### config.mk
export PLATFORM = ihp-sg13g2
export DESIGN_NAME = text_memory_loader
export DESIGN_NICKNAME = d
export VERILOG_FILES = /design/src/rtl/text_memory_loader.sv
export SDC_FILE = /design/constraint.sdc
export NUM_CORES = 1
export LEC_CHECK = 0
export BUFFER_PORTS_ARGS = -buffer_cell sg13g2_buf_4
export CORE_UTILIZATION = 60
export CTS_CLUSTER_SIZE = 6
export DETAILED_ROUTE_END_ITERATION = 8
export GPL_ROUTABILITY_DRIVEN = 0
export PLACE_DENSITY = 0.86
export SYNTH_ARGS = -nofsm -noshare
export SYNTH_HDL_FRONTEND = slang
export SYNTH_SLANG_ARGS = --single-unit
export TNS_END_PERCENT = 1
### constraint.sdc
create_clock -name clock -period 2.8 [get_ports clock]
set_input_delay 0.42 -clock clock [delete_from_list [all_inputs] [get_ports clock]]
set_output_delay 0.42 -clock clock [all_outputs]
set_load 0.03 [all_outputs]
### src/rtl/text_memory_loader.sv
// ============================================================================
// Module   : text_memory_loader
// Brief    : Byte-stream to text-memory loader; assembles little-endian words
//            and holds the core while a program image is written.
//            Optional trailing checksum byte: define TEXT_LOADER_CHECKSUM_EN.
// Revision : 1.0 - initial release
// ============================================================================
`default_nettype none

module text_memory_loader #(
    parameter int TEXT_WORDS = 16384,
    parameter int ADDR_WIDTH = 14
) (
    input  logic                  clock,
    input  logic                  reset,
    input  logic                  start,
    input  logic [7:0]            rx_data,
    input  logic                  rx_valid,
    output logic                  rx_ready,
    output logic [ADDR_WIDTH-1:0] mem_address,
    output logic [31:0]           mem_data,
    output logic                  mem_write_enable,
    output logic                  core_hold,
    output logic                  busy,
    output logic                  done,
    output logic                  error,
    output logic [ADDR_WIDTH:0]   words_written
);

    typedef enum logic [2:0] {
        S_IDLE  = 3'd0,
        S_LEN   = 3'd1,
        S_DATA  = 3'd2,
        S_WRITE = 3'd3,
        S_DONE  = 3'd4,
        S_ERROR = 3'd5
`ifdef TEXT_LOADER_CHECKSUM_EN
        , S_CHECK = 3'd6
`endif
    } state_t;

    localparam logic [16:0] C_MAX_WORDS = 17'(TEXT_WORDS);
    localparam logic [ADDR_WIDTH:0] C_ONE = {{ADDR_WIDTH{1'b0}}, 1'b1};

    state_t                state_q, state_d;
    logic [1:0]            byte_cnt_q, byte_cnt_d;
    logic [15:0]           len_q, len_d;
    logic [31:0]           word_q, word_d;
    logic                  rx_ready_q, rx_ready_d;
    logic [ADDR_WIDTH-1:0] mem_address_q, mem_address_d;
    logic [31:0]           mem_data_q, mem_data_d;
    logic                  mem_we_q, mem_we_d;
    logic                  core_hold_q, core_hold_d;
    logic                  busy_q, busy_d;
    logic                  done_q, done_d;
    logic                  error_q, error_d;
    logic [ADDR_WIDTH:0]   words_written_q, words_written_d;
`ifdef TEXT_LOADER_CHECKSUM_EN
    logic [7:0]            sum_q, sum_d;
`endif

    logic                  w_accept;
    logic [15:0]           w_len_full;
    logic [ADDR_WIDTH:0]   w_ww_inc;
    logic                  w_to_finish;
    logic                  w_to_done;
    logic                  w_to_error;

    assign w_accept   = rx_valid & rx_ready_q;
    assign w_len_full = {rx_data, len_q[7:0]};
    assign w_ww_inc   = words_written_q + C_ONE;

    always_comb begin
        state_d         = state_q;
        byte_cnt_d      = byte_cnt_q;
        len_d           = len_q;
        word_d          = word_q;
        mem_address_d   = mem_address_q;
        mem_data_d      = mem_data_q;
        mem_we_d        = 1'b0;
        core_hold_d     = core_hold_q;
        busy_d          = busy_q;
        done_d          = done_q;
        error_d         = error_q;
        words_written_d = words_written_q;
`ifdef TEXT_LOADER_CHECKSUM_EN
        sum_d           = sum_q;
`endif
        w_to_finish     = 1'b0;
        w_to_done       = 1'b0;
        w_to_error      = 1'b0;

        case (state_q)
            S_IDLE: begin
                if (start) begin
                    state_d         = S_LEN;
                    busy_d          = 1'b1;
                    core_hold_d     = 1'b1;
                    done_d          = 1'b0;
                    error_d         = 1'b0;
                    words_written_d = '0;
                    byte_cnt_d      = 2'd0;
`ifdef TEXT_LOADER_CHECKSUM_EN
                    sum_d           = 8'h00;
`endif
                end
            end
            S_LEN: begin
                if (w_accept) begin
                    if (byte_cnt_q == 2'd0) begin
                        len_d[7:0] = rx_data;
                        byte_cnt_d = 2'd1;
                    end else begin
                        len_d      = w_len_full;
                        byte_cnt_d = 2'd0;
                        if (w_len_full == 16'd0) begin
                            w_to_finish = 1'b1;
                        end else if ({1'b0, w_len_full} > C_MAX_WORDS) begin
                            w_to_error = 1'b1;
                        end else begin
                            state_d = S_DATA;
                        end
                    end
                end
            end
            S_DATA: begin
                if (w_accept) begin
                    word_d[8*byte_cnt_q +: 8] = rx_data;
`ifdef TEXT_LOADER_CHECKSUM_EN
                    sum_d = sum_q + rx_data;
`endif
                    if (byte_cnt_q == 2'd3) begin
                        // Word and address are captured here so the strobe cycle sees them stable.
                        mem_data_d    = word_d;
                        mem_address_d = words_written_q[ADDR_WIDTH-1:0];
                        mem_we_d      = 1'b1;
                        byte_cnt_d    = 2'd0;
                        state_d       = S_WRITE;
                    end else begin
                        byte_cnt_d = byte_cnt_q + 2'd1;
                    end
                end
            end
            S_WRITE: begin
                words_written_d = w_ww_inc;
                if (16'(w_ww_inc) == len_q) begin
                    w_to_finish = 1'b1;
                end else begin
                    state_d = S_DATA;
                end
            end
`ifdef TEXT_LOADER_CHECKSUM_EN
            S_CHECK: begin
                if (w_accept) begin
                    if (rx_data == sum_q) begin
                        w_to_done = 1'b1;
                    end else begin
                        w_to_error = 1'b1;
                    end
                end
            end
`endif
            S_DONE:  state_d = S_IDLE;
            S_ERROR: state_d = S_IDLE;
            default: state_d = S_IDLE;
        endcase

`ifdef TEXT_LOADER_CHECKSUM_EN
        if (w_to_finish) begin
            state_d = S_CHECK;
        end
`else
        if (w_to_finish) begin
            w_to_done = 1'b1;
        end
`endif
        if (w_to_done) begin
            state_d     = S_DONE;
            busy_d      = 1'b0;
            core_hold_d = 1'b0;
            done_d      = 1'b1;
        end
        if (w_to_error) begin
            state_d     = S_ERROR;
            busy_d      = 1'b0;
            core_hold_d = 1'b0;
            error_d     = 1'b1;
        end

        // Ready is a function of the upcoming state only, so it never depends on rx_valid.
        rx_ready_d = (state_d == S_LEN) || (state_d == S_DATA)
`ifdef TEXT_LOADER_CHECKSUM_EN
                     || (state_d == S_CHECK)
`endif
                     ;
    end

    always_ff @(posedge clock or negedge reset) begin
        if (!reset) begin
            state_q         <= S_IDLE;
            byte_cnt_q      <= 2'd0;
            len_q           <= 16'd0;
            word_q          <= 32'd0;
            rx_ready_q      <= 1'b0;
            mem_address_q   <= '0;
            mem_data_q      <= 32'd0;
            mem_we_q        <= 1'b0;
            core_hold_q     <= 1'b0;
            busy_q          <= 1'b0;
            done_q          <= 1'b0;
            error_q         <= 1'b0;
            words_written_q <= '0;
`ifdef TEXT_LOADER_CHECKSUM_EN
            sum_q           <= 8'h00;
`endif
        end else begin
            state_q         <= state_d;
            byte_cnt_q      <= byte_cnt_d;
            len_q           <= len_d;
            word_q          <= word_d;
            rx_ready_q      <= rx_ready_d;
            mem_address_q   <= mem_address_d;
            mem_data_q      <= mem_data_d;
            mem_we_q        <= mem_we_d;
            core_hold_q     <= core_hold_d;
            busy_q          <= busy_d;
            done_q          <= done_d;
            error_q         <= error_d;
            words_written_q <= words_written_d;
`ifdef TEXT_LOADER_CHECKSUM_EN
            sum_q           <= sum_d;
`endif
        end
    end

    assign rx_ready         = rx_ready_q;
    assign mem_address      = mem_address_q;
    assign mem_data         = mem_data_q;
    assign mem_write_enable = mem_we_q;
    assign core_hold        = core_hold_q;
    assign busy             = busy_q;
    assign done             = done_q;
    assign error            = error_q;
    assign words_written    = words_written_q;

endmodule

`default_nettype wire

==> results of run 1 <==
## cells by family after synthesis
| kind of cell | after synthesis | share of synthesized area (%) |
|---|---|---|
| simple gates | 114 | 11.2 |
| xor+xnor | 20 | 3.08 |
| compound gates | 45 | 4.65 |
| flops | 111 | 57.7 |
| mux | 90 | 17.3 |
| buf+inv | 56 | 6.08 |
## registers in the layout (all words and copies together) (netlist names), 2 cells and up
register,flops
mem_data,32
word_q,24
len_q,16
words_written,15
mem_address,14
state_q,3
byte_cnt_q,2
## power groups by stage
stage / logic (mW) / registers (mW) / clock network, mW
floorplan: 0.684 / 2.88 / 0
finish: 0.955 / 2.86 / 0.786
detailed placement: 0.946 / 2.88 / 0
CTS: 0.954 / 2.86 / 0.799
global route: 1.04 / 2.89 / 0.847
global placement: 0.907 / 2.87 / 0
## per-stage QoR
stage,utilization [%],instances,hold WS (ns)
detailed placement,68.2,502,0.281
CTS,70.8,520,0.275
global route,70.8,520,0.263
floorplan,-,436,0.299
global placement,68.2,502,0.280
finish,70.8,520,0.287
## critical path: stages (launching register included)
cell and delay [ns]:
dfrbpq_1 0.27, nand4_1 0.40, nor4_2 0.33, mux2_1 0.22, o21ai_1 0.09, and4_1 0.27, nand2b_1 0.11
## area by class of cell
cell class | count | area (um^2)
Sequential cell | 111 | 5440
Fill cell | 661 | 4400
Multi-Input combinational cell | 269 | 3420
Timing Repair Buffer | 112 | 1380
Clock buffer | 17 | 392
Inverter | 10 | 54.4
Clock inverter | 1 | 5.44
## cells in the mapped netlist, types with 6 or more instances
library cell / instances / area [um^2]
nor2_1: 24 / 174
nand4_1: 6 / 65.3
mux2_1: 90 / 1630
buf_1: 22 / 160
xor2_1: 6 / 87.1
buf_2: 12 / 109
a21oi_1: 14 / 127
o21ai_1: 22 / 200
buf_4: 6 / 87.1
nand2_1: 23 / 167
a21o_1: 6 / 76.2
nor4_1: 8 / 87.1
inv_1: 10 / 54.4
dfrbpq_1: 111 / 5440
nand2b_1: 7 / 63.5
nand3_1: 8 / 72.6
nor3_1: 13 / 118
xnor2_1: 14 / 203
## worst max-delay path by stage
stage / start / to / slack [ns] / depth (start not counted)
CTS: words_written[3] / state_q[2] / 1.01 / 6
global placement: rx_valid / mem_data[6] / 1.01 / 7
floorplan: words_written[0] / state_q[2] / 1.27 / 9
detailed placement: rx_valid / mem_data[7] / 0.93 / 7
finish: words_written[3] / done / 1.01 / 6
global route: words_written[3] / state_q[2] / 0.84 / 6
## routing by layer
layer	vias to the layer above	wire (um)	global-route usage, %
Metal1	1756	-	-
Metal5	-	12	0
Metal4	2	420	0.0529
Metal3	71	6860	13.1
Metal2	1557	9020	22.6
==> impl_results.md, run 1 <==
- Run status: complete, but fails checks
- Failing checks: fanout limit
- Vias/cell: 6.51
- Clk pwr share: between 15 and 20%
- Worst-case clock buffer depth: 2
- Worst slew pin tran: about 0.45 ns
- Worst-path clk slew: around 0.04 ns
- Worst path arrival time: about 2 ns
- Internal power: between 3 and 4 mW
- Die X: 160 um
- Crit path kind: reg -> reg
- CP Max Fanout: 8
- Die area: around 26000 um^2
- Row count: 32
- Clock skew: 0.00442 ns
- Final WL: approximately 16 mm
- Flop pwr share: between 60% and 70%
- RSZ-0062 raised after global routing: no
- Taps Inserted: 0
- Sequential share of the synthesized area: 57.7%
- Fin crit share: 64.0%
- CTS tree: done
- Power Density: ~430 nW/um^2
- DP Area: between 10000 and 15000 um^2
- Yosys reg bits: 111
- Main synth FF type: dfrbpq_1
- Cts bufs inserted: 17
- Post-route ant nets: 0
- Die H: 160 um
- Std-Cell Core Area: about 15000 um^2
- Critical R2R Capture: done
- Post-route cell area: around 11000 um^2
- Static Leak: ~350 nW
- CTS Root Buffer Type: buf_4
- DRT Pass-1 Iters: 4
- Initial Util: between 60 and 70%
- Reg2reg path depth: 6
- Clock Latency Late Sink: about 0.33 ns
- WL/cell: between 30 and 40 um
- Ant diodes: 0
- R2r setup slk: around 1.0 ns
- WP data required: 3.01 ns
- Mapped Nets: 448
- Largest net degree at the start of global routing: 17
- Post CTS Setup Buffer Count: 0
- Synthesized area: between 9000 and 10000 um^2
- Total track usage: under 10%
- Most frequent cells in the layout: dfrbpq_1, mux2_1, buf_4
- Max cap viols: 0
- Commonest non-fill, non-tap cell in the layout: dfrbpq_1
- Fin. Hold Viols: 0
- Initial antenna violation count: 0
- Gates resized, CTS repair: 0
- Switching Fraction: between 20% and 30%
- Final min period: between 1.5 and 2 ns
- Synth cell types: 31
- CTS Sinks: 111
- # IOs: 79
- Fin worst setup slack: between 1 and 1.5 ns
- Endpoint class of the critical path: register
- H-tree Lvls: 4
- Worst slew margin: 81.9%
- Syn Area/Cell: roughly 22 um^2
- FF-to-FF Start: words_written[3]
- Total power: roughly 4.6 mW
- Logic pwr share: between 20% and 30%
- DR DRC count: 0
- Fmax: 558 MHz
- Global-route wire length before repair: around 26 mm
- Synth Instances: about 440
- Hold-fix buffers, CTS: 0
- Max-fanout violation count: 1
- Total grt overflow: 0
- Initial drt markers: approximately 200
- Synth warn: 1
- Final count of negative-setup-slack endpoints: 0
- Post-Place Worst Slack: 0.931 ns
- Fin nets: roughly 530
- CP Launch Type: register
- Vias: between 3000 and 4000
- HPWL after DPL: 12.4 mm
- Number of global-route vias before repair: ~3600
- I/O Buffers: 78
- Final number of max-transition violations: 0
- Total Neg Setup Slack: 0 ns
- Layout area overhead: 13.4%
- Net Switching: 1.04 mW
- Layout cell share with drive strength beyond 1: between 10% and 20%
- Hold Crit Class: in -> async
- Max rail drop VDD: approximately 9.4 mV
(Power assumes the default switching activity.)
==> run 2: changes to the inputs <==
--- a/config.mk
+++ b/config.mk
@@ -6,11 +6,11 @@
 export NUM_CORES = 1
 export LEC_CHECK = 0
 export BUFFER_PORTS_ARGS = -buffer_cell sg13g2_buf_4
-export CORE_UTILIZATION = 60
+export CORE_UTILIZATION = 51
 export CTS_CLUSTER_SIZE = 6
 export DETAILED_ROUTE_END_ITERATION = 8
 export GPL_ROUTABILITY_DRIVEN = 0
-export PLACE_DENSITY = 0.86
+export PLACE_DENSITY = 0.78
 export SYNTH_ARGS = -nofsm -noshare
 export SYNTH_HDL_FRONTEND = slang
 export SYNTH_SLANG_ARGS = --single-unit
==> constraint.sdc (replaced) <==
create_clock -name clock -period 1.5 [get_ports clock]
set_input_delay 0.225 -clock clock [delete_from_list [all_inputs] [get_ports clock]]
set_output_delay 0.225 -clock clock [all_outputs]
set_load 0.03 [all_outputs]
==> impl_results.md, run 2 (synthesis results as in run 1) <==
- Fin worst setup slack: 0.0856 ns (was 1.01 ns)
- Worst path depth: 7 (was 6)
- Die X: 171 um (was 160 um)
- # IOs: 79 (unchanged)
- Number of global-route vias before repair: 3755 (was 3649)
- CP Cell Sequence: nand4_1, buf_2, nor3_1, a221oi_1, o21ai_1, and4_2, or2_1 (was nand4_1, nor4_2, mux2_1, o21ai_1, and4_1, nand2b_1)
- CP Max Fanout: 7 (was 8)
- Post-route ant nets: 0 (unchanged)
- H-tree Lvls: 4 (unchanged)
- Endpoint class of the critical path: register (unchanged)
- Final min period: 1.41 ns (was 1.79 ns)
- Layout area overhead: 17.7% (was 13.4%)
- Hold Crit Class: in -> reg (was in -> async)
- Cts bufs inserted: 17 (unchanged)
- R2r setup slk: 0.09 ns (was 1.01 ns)
- Static Leak: 509 nW (was 354 nW)
- Std-Cell Core Area: 17900 um^2 (was 15100 um^2)
- Initial antenna violation count: 0 (unchanged)
- Cell count after placement: 530 (was 502)
- Total track usage: 7.99% (was 8.66%)
- Vias: 3583 (was 3386)
- WHS: 0.0968 ns (was 0.287 ns)
- Crit path to: state_q[2] (was done)
- Flop pwr share: 60.3% (was 62.2%)
- Total power: 8.82 mW (was 4.60 mW)
- Total Neg Setup Slack: 0 ns (unchanged)
- Max-fanout violation count: 1 (unchanged)
- Final cell count without fillers: 566 (was 520)
- Power Density: 795 nW/um^2 (was 431 nW/um^2)
- Worst-case clock buffer depth: 2 (unchanged)
- Global-route wire length before repair: 26.3 mm (was 25.5 mm)
- Final number of max-transition violations: 0 (unchanged)
- I/O Buffers: 78 (unchanged)
- Commonest non-fill, non-tap cell in the layout: dfrbpq_1 (unchanged)
- Hold Crit Start: rx_data[6]
- HPWL after DPL: 12.8 mm (was 12.4 mm)
- Post-route cell area: 11100 um^2 (was 10700 um^2)
- Critical path startpoint: words_written[3] (unchanged)
- Die H: 171 um (was 160 um)
- Fmax: 707 MHz (was 558 MHz)
- Layout cell share with drive strength beyond 1: 20.8% (was 19.8%)
- Worst path arrival time: 1.63 ns (was 2.00 ns)
- Worst slew margin: 84.6% (was 81.9%)
- Post-Place Worst Slack: 0.00642 ns (was 0.931 ns)
- Fin nets: 565 (was 533)
- Switching Fraction: 22.9% (was 22.6%)
- Logic pwr share: 21.1% (was 20.7%)
- Max cap viols: 0 (unchanged)
- Clock Latency Late Sink: 0.34 ns (was 0.33 ns)
- Crit path kind: reg -> reg (unchanged)
- Max FFs per register: 32 (unchanged)
- Worst slew pin tran: 0.387 ns (was 0.453 ns)
- Max rail drop VDD: 9.75 mV (was 9.36 mV)
- RSZ-0062 raised after global routing: yes (was no)
- Total grt overflow: 0 (unchanged)
- WP data required: 1.72 ns (was 3.01 ns)
- Crit-path leading delay family: simple AND/OR/NAND/NOR gates (unchanged)
- Fin crit share: 94.3% (was 64.0%)
- FF-to-FF Start: words_written[3] (unchanged)
- CTS Sinks: 111 (unchanged)
- Row count: 35 (was 32)
- Run status: complete, but fails checks (unchanged)
- Filler Cells Inserted: 858 (was 661)
- Clock skew: 0.0126 ns (was 0.00442 ns)
- DRT Pass-1 Iters: 4 (unchanged)
- Util after Layout: 62.0% (was 70.8%)
- Clk pwr share: 18.6% (was 17.1%)
- Failing checks: fanout limit (unchanged)
- Ant diodes: 0 (unchanged)
- Reg2reg path depth: 7 (was 6)
- Register area: 5450 um^2 (was 5440 um^2)
- WL/cell: 29.9 um (was 31.4 um)
- CP Launch Type: register (unchanged)
- Most frequent cells in the layout: dfrbpq_1, mux2_1, buf_4 (unchanged)
- Die area: 29200 um^2 (was 25700 um^2)
- Critical R2R Capture: state_q[2] (was done)
- CP Buf/Inv Count: 1 (was 0)
- Largest net degree at the start of global routing: 17 (unchanged)
- CP max stage cell: and4_2 (was nand4_1)
- DR DRC count: 0 (unchanged)
- Fin. Hold Viols: 0 (unchanged)
- Initial Util: 52.7% (was 62.5%)
- Max incr delay on CP: 0.26 ns (was 0.40 ns)
- CTS tree: done (unchanged)
- Final count of negative-setup-slack endpoints: 0 (unchanged)
- DP Area: 10500 um^2 (was 10300 um^2)
- Multi-input logic area: 3450 um^2 (was 3420 um^2)
- Initial drt markers: 225 (was 198)
- Internal power: 6.80 mW (was 3.56 mW)
- Taps Inserted: 0 (unchanged)
- Worst-path clk slew: 0.04 ns (about the same)
- CTS Root Buffer Type: buf_4 (unchanged)
- Final WL: 16.9 mm (was 16.3 mm)
- Net Switching: 2.02 mW (was 1.04 mW)
- Vias/cell: 6.33 (was 6.51)
run 2: per-layer routing:
metal | GRT usage, % | up-vias | wire [um]
Metal5 | 0 | - | 0
Metal2 | 20.8 | 1674 | 9350
Metal1 | - | 1834 | -
Metal3 | 12.1 | 75 | 7210
Metal4 | 0 | 0 | 382
run 2: worst min-delay path by stage:
stage | to | slack (ns) | cells after the start
floorplan | word_q[0] | 0.30 | 1
global placement | mem_address[1] | 0.28 | 2
detailed placement | mem_address[10] | 0.28 | 2
CTS | word_q[22] | 0.09 | 2
global route | len_q[0] | 0.07 | 2
finish | word_q[22] | 0.1 | 2
run 2: power groups by stage:
stage	combinational (mW)	sequential (mW)	clock, mW
2_1_floorplan	1.28	5.38	0
6_report	1.86	5.32	1.64
5_1_grt	2.03	5.38	1.78
3_3_place_gp	1.77	5.34	0
3_5_place_dp	1.83	5.37	0
4_1_cts	1.84	5.32	1.66
run 2: what timing repair did:
item / 4_1_cts / 5_1_grt
gates resized for setup: 1 / 7
pin swaps: 0 / 7
hold buffers: 0 / 0
setup buffers: 0 / 4
setup endpoints to repair: 2 / 6
run 2: layout make-up:
class,instances,area share (%)
Sequential cell,111,49.1
Timing Repair Buffer,144,14.8
Clock buffer,31,4.45
Clock inverter,1,0.0491
Inverter,10,0.491
Multi-Input combinational cell,269,31.1
run 2: worst register-to-register path, stage by stage (launching register included):
cell	delay, ns
dfrbpq_2	0.21
nand4_1	0.15
buf_2	0.15
nor3_1	0.20
a221oi_1	0.14
o21ai_1	0.08
and4_2	0.26
or2_1	0.10
==> run 3: changes to the inputs <==
--- a/config.mk
+++ b/config.mk
@@ -11,7 +11,8 @@
 export DETAILED_ROUTE_END_ITERATION = 8
 export GPL_ROUTABILITY_DRIVEN = 0
 export PLACE_DENSITY = 0.78
+export REMOVE_ABC_BUFFERS = 1
 export SYNTH_ARGS = -nofsm -noshare
 export SYNTH_HDL_FRONTEND = slang
 export SYNTH_SLANG_ARGS = --single-unit
-export TNS_END_PERCENT = 1
+export TNS_END_PERCENT = 5
==> impl_results.md, run 3 (synthesis results as in run 1) <==
- Hold Crit Class: in -> async (was in -> reg)
- WL/cell: 29.4 um (was 29.9 um)
- Internal power: 6.71 mW (was 6.80 mW)
- Worst slew pin tran: 0.406 ns (was 0.387 ns)
- Fmax: 666 MHz (was 707 MHz)
- Total track usage: 7.84% (was 7.99%)
- Final number of max-transition violations: 0 (unchanged)
- Vias: 3587 (was 3583)
- Ant diodes: 0 (unchanged)
- Power Density: 784 nW/um^2 (was 795 nW/um^2)
- Post-route ant nets: 0 (unchanged)
- CTS Root Buffer Type: buf_4 (unchanged)
- Largest net degree at the start of global routing: 17 (unchanged)
- Cell repeated most along the worst path: buf_2
- Die H: 171 um (unchanged)
- Layout cell share with drive strength beyond 1: 21.6% (was 20.8%)
- CP Launch Type: register (unchanged)
- CP Max Fanout: 5 (was 7)
- Global-route wire length before repair: 25.9 mm (was 26.3 mm)
- I/O Buffers: 78 (unchanged)
- Max-fanout violation count: 1 (unchanged)
- Max rail drop VDD: 6.60 mV (was 9.75 mV)
- Failing checks: fanout limit, setup timing (was fanout limit)
- # IOs: 79 (unchanged)
- Switching Fraction: 22.4% (was 22.9%)
- Layout area overhead: 17.1% (was 17.7%)
- Worst-case clock buffer depth: 2 (unchanged)
- Crit-path leading delay family: simple AND/OR/NAND/NOR gates (unchanged)
- Fin. Hold Viols: 0 (unchanged)
- DRT Pass-1 Iters: 4 (unchanged)
- Final min period: 1.50 ns (was 1.41 ns)
- Std-Cell Core Area: 17900 um^2 (unchanged)
- Die area: 29200 um^2 (unchanged)
- Max FFs per register: 32 (unchanged)
- Number of global-route vias before repair: 3726 (was 3755)
- Total power: 8.65 mW (was 8.82 mW)
- Most frequent cells in the layout: dfrbpq_1, mux2_1, buf_4 (unchanged)
- Hold-fix buffers, CTS: 0 (unchanged)
- CP Buf/Inv Count: 3 (was 1)
- Clk pwr share: 17.1% (was 18.6%)
- Fin nets: 574 (was 565)
- Max cap viols: 0 (unchanged)
- Row count: 35 (unchanged)
- FF-to-FF Start: words_written[0] (was words_written[3])
- Commonest non-fill, non-tap cell in the layout: dfrbpq_1 (unchanged)
- Worst slew margin: 83.8% (was 84.6%)
- Initial antenna violation count: 0 (unchanged)
- Fin worst setup slack: -0.00135 ns (was 0.0856 ns)
- Critical path startpoint: words_written[0] (was words_written[3])
- Initial Util: 52.7% (unchanged)
- Net Switching: 1.94 mW (was 2.02 mW)
- H-tree Lvls: 4 (unchanged)
- CP Cell Sequence: nand4_1, buf_2, buf_2, buf_1, nor2_2, nand3_1, a21oi_1, and4_2, nand2b_1 (was nand4_1, buf_2, nor3_1, a221oi_1, o21ai_1, and4_2, or2_1)
- Cts bufs inserted: 17 (unchanged)
- Initial drt markers: 219 (was 225)
- Total Neg Setup Slack: -0.00135 ns (was 0 ns)
- DR DRC count: 0 (unchanged)
- Final count of negative-setup-slack endpoints: 1 (was 0)
- Die X: 171 um (unchanged)
- Logic pwr share: 21.2% (was 21.1%)
- HPWL after DPL: 12.7 mm (was 12.8 mm)
- Worst path arrival time: 1.72 ns (was 1.63 ns)
- Static Leak: 513 nW (was 509 nW)
- Fin crit share: 100% (was 94.3%)
- Flop pwr share: 61.7% (was 60.3%)
- Worst-path clk slew: 0.04 ns (about the same)
- Total grt overflow: 0 (unchanged)
- Max incr delay on CP: 0.25 ns (was 0.26 ns)
- Clock Latency Late Sink: 0.34 ns (about the same)
- Vias/cell: 6.39 (was 6.33)
- Run status: complete, but fails checks (unchanged)
- CTS tree: done (unchanged)
- WP data required: 1.72 ns (about the same)
- Final WL: 16.5 mm (was 16.9 mm)
- CTS Sinks: 111 (unchanged)
- CP max stage cell: and4_2 (unchanged)
- Clock skew: 0.00703 ns (was 0.0126 ns)
- Endpoint class of the critical path: register (unchanged)
- Crit path kind: reg -> reg (unchanged)
- Taps Inserted: 0 (unchanged)
- RSZ-0062 raised after global routing: yes (unchanged)
run 3: changes by cell type in the layout (fill, tap and decap cells not counted):
cell	change
buf_1	-8
buf_2	+5
buf_4	-2
nor3_1	-1
nor3_2	+1
nor4_1	+2
nor4_2	-2
or2_1	-1
or2_2	+1
run 3: final timing paths:
check                                 end  slack, ns  depth (start not counted)
max                                  done     -0.001                          9
min                          mem_data[17]        0.1                          1
max reg2reg                          done     -0.001                          9
min reg2reg                mem_address[1]       0.31                          2
max in group asynchronous       len_q[11]       0.66                          5
min in group clock             word_q[12]       0.10                          2
run 3: through the flow:
| stage | setup WS [ns] | area (um^2) | util [%] | hold slack [ns] | std cells |
|---|---|---|---|---|---|
| detailed placement | -0.0986 | 10600 | 59.0 | 0.285 | 536 |
| floorplan | -0.975 | 8910 | - | 0.296 | 390 |
| global placement | 0.0311 | 10500 | 58.9 | 0.281 | 534 |
| global route | -0.0525 | 11000 | 61.7 | 0.0726 | 561 |
| finish | -0.00135 | 11000 | 61.7 | 0.0969 | 561 |
| CTS | 0.000821 | 11000 | 61.4 | 0.0892 | 556 |
run 3: cell type report:
cell class	count	area [um^2]
Inverter	10	54.4
Clock inverter	1	5.44
Multi-Input combinational cell	269	3440
Timing Repair Buffer	153	1700
Fill cell	861	6870
Sequential cell	111	5450
Clock buffer	17	392
run 3: what timing repair did:
| item | in CTS | in global routing |
|---|---|---|
| setup endpoints to repair | 5 | 7 |
| setup buffers | 2 | 5 |
| gates cloned | 0 | 0 |
| gates resized for setup | 6 | 3 |
| pin swaps | 4 | 8 |
run 3: power groups by stage:
stage	sequential [mW]	clock (mW)	combinational (mW)
after floorplan	5.43	0	1.06
final	5.34	1.48	1.84
after detailed placement	5.38	0	1.82
after global placement	5.35	0	1.77
after global routing	5.40	1.60	2.01
after CTS	5.35	1.50	1.83
run 3: per-layer routing:
metal	vias up	global-route usage (%)	share of wire, %	wire (um)
Metal5	-	0	0	0
Metal2	1633	20.4	52	8630
Metal3	114	11.9	44	7180
Metal4	0	0	4.2	691
Metal1	1840	-	-	-
